==> src/rtl/vga_scan_timing.sv <==
// vga_scan_timing
//   Raster timing generator for the tic-tac-toe display. Divides the board
//   clock down to the pixel rate and runs the x/y scan counters. It also owns
//   the VGA output register: sync and the blank-masked renderer colour are
//   delayed by PIPE pixel ticks so that all three leave the chip aligned.
//
// Ports
//   clk         board clock, rising edge
//   rst         asynchronous reset, active-low
//   x, y        current scan coordinate (0..H_TOTAL-1, 0..V_TOTAL-1)
//   video_on    current x/y lies in the visible area
//   pix_tick    one-clk strobe marking each pixel edge
//   frame_start one-clk strobe on the tick where x/y wrap to 0,0
//   color_in    RGB332 colour from the renderer (PIPE-1 ticks behind x/y)
//   hsync       registered, active-low horizontal sync
//   vsync       registered, active-low vertical sync
//   color_out   registered RGB332 colour, black while blanking
module vga_scan_timing #(
    parameter int CLK_DIV   = 2,
    parameter int H_VISIBLE = 640,
    parameter int H_FRONT   = 16,
    parameter int H_SYNC    = 96,
    parameter int H_BACK    = 48,
    parameter int V_VISIBLE = 480,
    parameter int V_FRONT   = 10,
    parameter int V_SYNC    = 2,
    parameter int V_BACK    = 33,
    parameter int PIPE      = 1
) (
    input  logic       clk,
    input  logic       rst,
    output logic [9:0] x,
    output logic [9:0] y,
    output logic       video_on,
    output logic       pix_tick,
    output logic       frame_start,
    input  logic [7:0] color_in,
    output logic       hsync,
    output logic       vsync,
    output logic [7:0] color_out
);

    localparam int H_TOTAL = H_VISIBLE + H_FRONT + H_SYNC + H_BACK;
    localparam int V_TOTAL = V_VISIBLE + V_FRONT + V_SYNC + V_BACK;
    localparam int DIV_W   = (CLK_DIV > 1) ? $clog2(CLK_DIV) : 1;

    // One delay-line entry: active-low syncs plus the visible flag.
    typedef struct packed {
        logic hs;
        logic vs;
        logic vo;
    } stage_t;

    localparam stage_t IDLE_STAGE = '{hs: 1'b1, vs: 1'b1, vo: 1'b0};

    logic [DIV_W-1:0] div;
    stage_t           raw;
    stage_t           into_last;
    stage_t           pipe_q [PIPE];

    // ---------------- pixel-rate divider ----------------
    // With CLK_DIV=1 div stays 0 and the decode below is constantly true.
    assign pix_tick = (div == DIV_W'(CLK_DIV - 1));

    // NOTE: sequential state is written with non-blocking assignments so every
    // flop samples the pre-edge value of its neighbours.
    always_ff @(posedge clk or negedge rst) begin
        if (!rst) begin
            div <= '0;
        end else if (pix_tick) begin
            div <= '0;
        end else begin
            div <= div + 1'b1;
        end
    end

    // ---------------- scan counters ----------------
    always_ff @(posedge clk or negedge rst) begin
        if (!rst) begin
            x <= '0;
            y <= '0;
        end else if (pix_tick) begin
            if (x == 10'(H_TOTAL - 1)) begin
                x <= '0;
                y <= (y == 10'(V_TOTAL - 1)) ? '0 : y + 1'b1;
            end else begin
                x <= x + 1'b1;
            end
        end
    end

    // ---------------- combinational decodes ----------------
    // NOTE: every field gets a default first so no path leaves a latch.
    always_comb begin
        raw    = IDLE_STAGE;
        raw.vo = (x < 10'(H_VISIBLE)) && (y < 10'(V_VISIBLE));
        if (x >= 10'(H_VISIBLE + H_FRONT) && x <= 10'(H_VISIBLE + H_FRONT + H_SYNC - 1))
            raw.hs = 1'b0;
        if (y >= 10'(V_VISIBLE + V_FRONT) && y <= 10'(V_VISIBLE + V_FRONT + V_SYNC - 1))
            raw.vs = 1'b0;
    end

    assign video_on    = raw.vo;
    assign frame_start = pix_tick && (x == 10'(H_TOTAL - 1)) && (y == 10'(V_TOTAL - 1));

    // The colour register loads on the same tick as the last delay stage, so
    // it must be gated by the visible flag that is about to enter that stage.
    if (PIPE == 1) begin : g_direct
        assign into_last = raw;
    end else begin : g_tap
        assign into_last = pipe_q[PIPE-2];
    end

    // ---------------- output delay line and VGA register ----------------
    // NOTE: the delay line is only a few flops deep and must present "sync
    // inactive, video off" straight out of reset, so every entry is reset.
    always_ff @(posedge clk or negedge rst) begin
        if (!rst) begin
            for (int i = 0; i < PIPE; i++) pipe_q[i] <= IDLE_STAGE;
            color_out <= 8'h00;
        end else if (pix_tick) begin
            pipe_q[0] <= raw;
            for (int i = 1; i < PIPE; i++) pipe_q[i] <= pipe_q[i-1];
            color_out <= into_last.vo ? color_in : 8'h00;
        end
    end

    assign hsync = pipe_q[PIPE-1].hs;
    assign vsync = pipe_q[PIPE-1].vs;

endmodule

==> config.mk <==
export PLATFORM = asap7
export DESIGN_NAME = vga_scan_timing
export DESIGN_NICKNAME = d
export VERILOG_FILES = /design/src/rtl/vga_scan_timing.sv
export SDC_FILE = /design/constraint.sdc
export NUM_CORES = 1
export LEC_CHECK = 0
export BUFFER_PORTS_ARGS = -buffer_cell BUFx2_ASAP7_75t_R
export CAP_MARGIN = 25
export CORE_UTILIZATION = 54
export CORNER = TC
export DETAILED_ROUTE_END_ITERATION = 10
export PLACE_DENSITY = 0.81
export SYNTH_ARGS = -nofsm -noshare
export SYNTH_HDL_FRONTEND = slang
export SYNTH_SLANG_ARGS = --single-unit
==> constraint.sdc <==
# times in ps, capacitances in fF
create_clock -name clk -period 415 [get_ports clk]
set_clock_uncertainty 15 [all_clocks]
set_input_delay 62.25 -clock clk [delete_from_list [all_inputs] [get_ports clk]]
set_output_delay 62.25 -clock clk [all_outputs]
set_load 5 [all_outputs]
==> results.sh, run 1 <==
export IMPL_run_status="completed"
export IMPL_maxCapViolCount=0
export IMPL_rsz0062_at_grt="no"
export IMPL_post_place_ws_ps=68.89
export IMPL_h_tree_depth=2
export IMPL_synthArstFlopShare_pct=100.0
export IMPL_worst_pin_slew_ps=143.2
export IMPL_clock_sinks=31
export IMPL_drcViolationCount=0
export IMPL_min_period_ps=401.0
export IMPL_ys_warn_count=1
export IMPL_whs_ps=11.91
export IMPL_setup_violations_final=0
export IMPL_finalHoldViolations=0
export IMPL_cp_required_ps=338
export IMPL_wl_um=455
export IMPL_powerDensity_nw_per_um2=4504
export IMPL_vias=1660
export IMPL_synth_comb_area_leader="simple AND/OR/NAND/NOR gates"
export IMPL_cts_root_buffer="BUFx2"
export IMPL_postCtsSetupRepairBufs=0
export IMPL_die_h_um=8.508
export IMPL_path_clk_slew_ps=31
export IMPL_grt_pass1_wl_um=731
export IMPL_synth_compound_area_share_pct=14.72
export IMPL_start_util_pct=56.85
export IMPL_timing_final_ws_setup_ps=13.98
export IMPL_yosys_top_cells_count="DFFASRHQNx1, INVx1, OR3x1"
export IMPL_n_antenna_cell=0
export IMPL_grt_ovfl_total=0
export IMPL_grt_pass1_vias=1600
export IMPL_hold_class="primary input to flop"
export IMPL_slew_limit_headroom_pct=55.24
export IMPL_synth_xor_xnor_area_share_pct=7.138
export IMPL_cts_buffer_depth=2
export IMPL_synth_fa_ha_area_share_pct=0
export IMPL_synth_simple_gate_area_share_pct=18.55
export IMPL_core_area_sq_um=40.24
export IMPL_place_congestion=0.5216
export IMPL_post_dp_hpwl_um=356.1
export IMPL_fin_setup_tns_ps=0
export IMPL_cp_max_fo=10
export IMPL_rrSetupSlack_ps=75
export IMPL_die_area_sq_um=72.39
export IMPL_end_kind="output port"
export IMPL_drive_gt1_share_pct=35.84
export IMPL_start_kind="flop"
export IMPL_ys_ff_latch=31
export IMPL_fin_cells=272
export IMPL_dr_pass1_iters=2
export IMPL_synthTopCellsByArea="DFFASRHQNx1, INVx1, XNOR2x2, AO22x1, OAI21x1"
export IMPL_p_leak_nw=22.75
export IMPL_crit_type="flop to output port"
export IMPL_avgSynthCellArea_sq_um=0.1535
export IMPL_die_x_um=8.508
export IMPL_cp_arrival_ps=324
export IMPL_area_delta_synth_final_pct=27.28
export IMPL_insertion_delay_ps=50
export IMPL_seq_area_frac_synth_pct=51.37
export IMPL_ios=43
export IMPL_dpl_cell_count=264
export IMPL_synth_area_sq_um=22.88
export IMPL_ir_drop_mv=2.257
export IMPL_first_iter_violations=7
export IMPL_ant_nets=0
export IMPL_rows=23
export IMPL_period_share_pct=96.63
export IMPL_holdBufCountCts=0
export IMPL_cts_buffers=5
export IMPL_ys_flop_type="DFFASRHQNx1"
export IMPL_grt_max_degree=32
export IMPL_yosysUniqueCellTypes=28
export IMPL_post_drt_wl_per_cell_um=1.673
export IMPL_max_freq_mhz=2494
export IMPL_syn_inst=149
export IMPL_synth_area_leader_cell="DFFASRHQNx1"
export IMPL_synth_top_area_share_pct=51.37
export IMPL_tritoncts="built"
export IMPL_vias_per_cell=6.103
export IMPL_fin_nets=235
export IMPL_port_buffers=42
export IMPL_drv_slew=0
export IMPL_track_usage_pct=8.215
[worst max-delay path: stages, from the launching register on]
cell         delay, ps
DFFASRHQNx1         75
OR4x1               70
OR5x2               82
NOR2x1              15
BUFx2               30
[what timing repair did]
action	in CTS	in global routing
hold endpoints to repair	0	0
resized for setup	0	1
setup endpoints to repair	0	1
[cell type report]
cell class	count	area, sq um
flip-flops and latches	31	11.75
clock inverters	1	0.07290
inverters	31	1.356
tie cells	31	1.356
multi-input cells	81	9.258
fillers	200	11.12
repair buffers	44	3.237
well taps	46	1.341
clock buffers	7	0.7436
[through the flow]
step                utilization (%)  total power [mW]  area [sq um]
floorplan                         -           0.06654         24.19
global route                  72.36            0.1349         29.12
detailed placement            70.29           0.07123         28.29
global placement              70.29           0.07105         28.29
CTS                           72.32            0.1315         29.10
finish                        72.36            0.1311         29.12
[power by group]
group	internal (mW)	leakage [nW]	switching [mW]	total (mW)
logic	0.00296	16.8	0.00746	0.0104
clock network	0.0313	0.964	0.0304	0.0617
registers	0.0586	5.02	0.000337	0.0590
[cell usage in the layout (no fill, tap or decap)]
master,instances
AND2x2,6
BUFx10,1
AND5x1,1
BUFx8,1
AO21x1,3
AO22x1,8
BUFx3,2
BUFx2,47
DFFASRHQNx1,31
AND4x1,1
OR4x1,9
TIEHIx1,31
AND3x1,1
OR5x1,2
XOR2x2,1
OR3x1,10
NOR3x1,2
OR2x2,5
INVx1,31
INVx3,1
OAI21x1,8
OR5x2,1
OA31x2,1
XNOR2x1,2
XNOR2x2,7
NOR2x1,2
OA211x2,3
OA21x2,4
NAND3x1,1
AO22x2,1
NAND2x1,2
[per-layer routing]
metal,wire [um],GRT usage (%)
M7,0,0
M6,0,0
M3,232,17.77
M2,150,16.17
M5,25,2.750
M4,47,3.395
[registers in the layout, summed over array words and instances (netlist names)]
name,flops
color_out,8
hsync,1
pix_tick,1
vsync,1
x,10
y,10
[worst paths after layout]
path / to / startpoint / cells past startpoint
worst max-delay path: frame_start / x[0]$_DFFE_PN0P_ / 4
worst min-delay path: color_out[1]$_DFFE_PN0P_ / color_in[1] / 2
worst max register to register: y[2]$_DFFE_PN0P_ / x[0]$_DFFE_PN0P_ / 5
worst min register to register: color_out[5]$_DFFE_PN0P_ / color_out[5]$_DFFE_PN0P_ / 2
max in group asynchronous: hsync$_DFFE_PN1P_ / rst / 1
min in group asynchronous: y[8]$_DFFE_PN0P_ / rst / 1
[cells by family after synthesis]
family,count (synthesis)
AO/OA/AOI/OAI,28
other,1
AND/OR/NAND/NOR,43
flip-flops,31
buffers and inverters,36
XOR/XNOR,10
Note: power is estimated with default switching activity, not from simulation.
==> run 2, diff against run 1 <==
==> config.mk (replaced) <==
export PLATFORM = asap7
export DESIGN_NAME = vga_scan_timing
export DESIGN_NICKNAME = d
export VERILOG_FILES = /design/src/rtl/vga_scan_timing.sv
export SDC_FILE = /design/constraint.sdc
export NUM_CORES = 1
export LEC_CHECK = 0
export CAP_MARGIN = 25
export CORE_UTILIZATION = 62
export CORNER = TC
export DETAILED_ROUTE_END_ITERATION = 10
export DONT_BUFFER_PORTS = 1
export MAX_ROUTING_LAYER = M5
export PLACE_DENSITY = 0.8
export SYNTH_ARGS = -nofsm -noshare
export SYNTH_HDL_FRONTEND = slang
export SYNTH_SLANG_ARGS = --single-unit
export TNS_END_PERCENT = 1
==> results.sh, run 2 (synthesis gave the netlist of run 1 again) <==
export IMPL_run_status="completed"
export IMPL_powerDensity_nw_per_um2=4743
export IMPL_grt_max_degree=32
export IMPL_crit_cells=4
export IMPL_max_stage_delay_ps=84
export IMPL_fin_setup_tns_ps=0
export IMPL_tritoncts="built"
export IMPL_finalHoldViolations=0
export IMPL_post_dp_hpwl_um=307.4
export IMPL_r2r_start="x[0]$_DFFE_PN0P_"
export IMPL_power_mw=0.1265
export IMPL_die_area_sq_um=65.19
export IMPL_grt_pass1_wl_um=664
export IMPL_crit_family="simple AND/OR/NAND/NOR gates"
export IMPL_layout_common_cells="INVx1, DFFASRHQNx1, TIEHIx1"
export IMPL_r2r_end="y[2]$_DFFE_PN0P_"
export IMPL_intPower_mw=0.09100
export IMPL_die_h_um=8.074
export IMPL_post_drt_wl_per_cell_um=1.696
export IMPL_reg_top3="x x10, y x10, color_out x8"
export IMPL_ios=43
export IMPL_core_area_sq_um=35.93
export IMPL_maxCapViolCount=0
export IMPL_first_iter_violations=16
export IMPL_drcViolationCount=0
export IMPL_start_util_pct=63.68
export IMPL_min_period_ps=400.3
export IMPL_whs_ps=13.89
export IMPL_start_kind="flop"
export IMPL_die_x_um=8.074
export IMPL_rsz0062_at_grt="no"
export IMPL_h_tree_depth=2
export IMPL_cp_max_fo=11
export IMPL_hold_class="primary input to flop"
export IMPL_power_switching_mw=0.03545
export IMPL_power_share_clock_pct=46.2
export IMPL_path_clk_slew_ps=30
export IMPL_grt_pass1_vias=1365
export IMPL_path_cells="OR4x1 > OR5x2 > NOR2x1 > BUFx3"
export IMPL_clock_sinks=31
export IMPL_max_freq_mhz=2498
export IMPL_postCtsSetupRepairBufs=0
export IMPL_ant_nets=0
export IMPL_regArea_sq_um=11.75
export IMPL_n_fill_cell=177
export IMPL_dr_pass1_iters=3
export IMPL_slew_limit_headroom_pct=58.82
export IMPL_switching_share_pct=28.03
export IMPL_fin_nets=203
export IMPL_grt_ovfl_total=0
export IMPL_slowest_stage="OR5x2"
export IMPL_drv_slew=0
export IMPL_cts_root_buffer="BUFx2"
export IMPL_cts_buffer_depth=2
export IMPL_end_kind="output port"
export IMPL_wl_um=402
export IMPL_port_buffers=0
export IMPL_setup_violations_final=0
export IMPL_crit_type="flop to output port"
export IMPL_n_antenna_cell=0
export IMPL_ir_drop_mv=1.849
export IMPL_rrSetupSlack_ps=71
export IMPL_cts_buffers=5
export IMPL_critPathBufInv=1
export IMPL_area_delta_synth_final_pct=16.57
export IMPL_vias=1500
export IMPL_startpoint="x[0]$_DFFE_PN0P_"
export IMPL_track_usage_pct=10.48
export IMPL_comb_power_share_pct=7.1
export IMPL_pwr_share_seq_pct=46.7
export IMPL_insertion_delay_ps=50
export IMPL_period_share_pct=96.47
export IMPL_cp_arrival_ps=323
export IMPL_endpoint="frame_start"
export IMPL_r2r_cells=5
export IMPL_vias_per_cell=6.329
export IMPL_place_congestion=0.6188
export IMPL_worst_pin_slew_ps=131.8
export IMPL_rows=22
export IMPL_multi_input_area_sq_um=9.258
export IMPL_p_leak_nw=18.95
export IMPL_drive_gt1_share_pct=24.87
export IMPL_cp_required_ps=338
==> run 2: cell types whose count changed in the layout (fill, tap and decap cells not counted) <==
cell / delta
INVx3: -1
BUFx3: +1
BUFx2: -33
==> run 2: timing repair <==
item,4_1_cts,5_1_grt
setup endpoints to repair,0,1
hold buffers,8,1
resized for setup,0,1
hold endpoints to repair,38,1
==> run 2: power by group through the flow <==
stage	clock [mW]	combinational (mW)	sequential (mW)
6_report	0.0585	0.00898	0.0590
5_1_grt	0.0614	0.00952	0.0590
4_1_cts	0.0591	0.00882	0.0590
3_5_place_dp	0	0.00591	0.0609
3_3_place_gp	0	0.00589	0.0609
2_1_floorplan	0	0.00565	0.0609
==> run 2: cell type report <==
type / instances / share of cell area (%)
multi-input combinational: 81 / 34.72
inverter: 31 / 5.085
tie: 31 / 5.085
sequential: 31 / 44.07
timing repair buffer: 12 / 3.445
clock buffer: 7 / 2.788
tap: 44 / 4.811
==> run 2: how the worst min path moves through the flow <==
stage | end | cells after the start | slack [ps] | from
2_1_floorplan | hsync$_DFFE_PN1P_ | 0 | 21 | rst
3_3_place_gp | hsync$_DFFE_PN1P_ | 0 | 24 | rst
3_5_place_dp | hsync$_DFFE_PN1P_ | 0 | 24 | rst
4_1_cts | color_out[4]$_DFFE_PN0P_ | 1 | 0.6 | color_in[4]
5_1_grt | color_out[0]$_DFFE_PN0P_ | 2 | 12 | color_in[0]
6_report | color_out[0]$_DFFE_PN0P_ | 2 | 14 | color_in[0]
==> run 2: layer usage <==
layer | GRT usage (%) | wire (um)
M4 | 4.279 | 57
M2 | 17.11 | 127
M7 | - | 0
M3 | 15.54 | 200
M5 | 2.644 | 17
M6 | - | 0
==> run 2: metrics by stage <==
step / util [%] / std cells / cell area (sq um) / setup slack [ps]
after global placement: 70.29 / 221 / 25.25 / 71.33
final: 74.23 / 237 / 26.67 / 14.65
after global routing: 74.23 / 237 / 26.67 / 2.770
after floorplan: - / 179 / 24.19 / 75.43
after detailed placement: 70.29 / 221 / 25.25 / 67.23
after CTS: 73.99 / 236 / 26.58 / 6.476
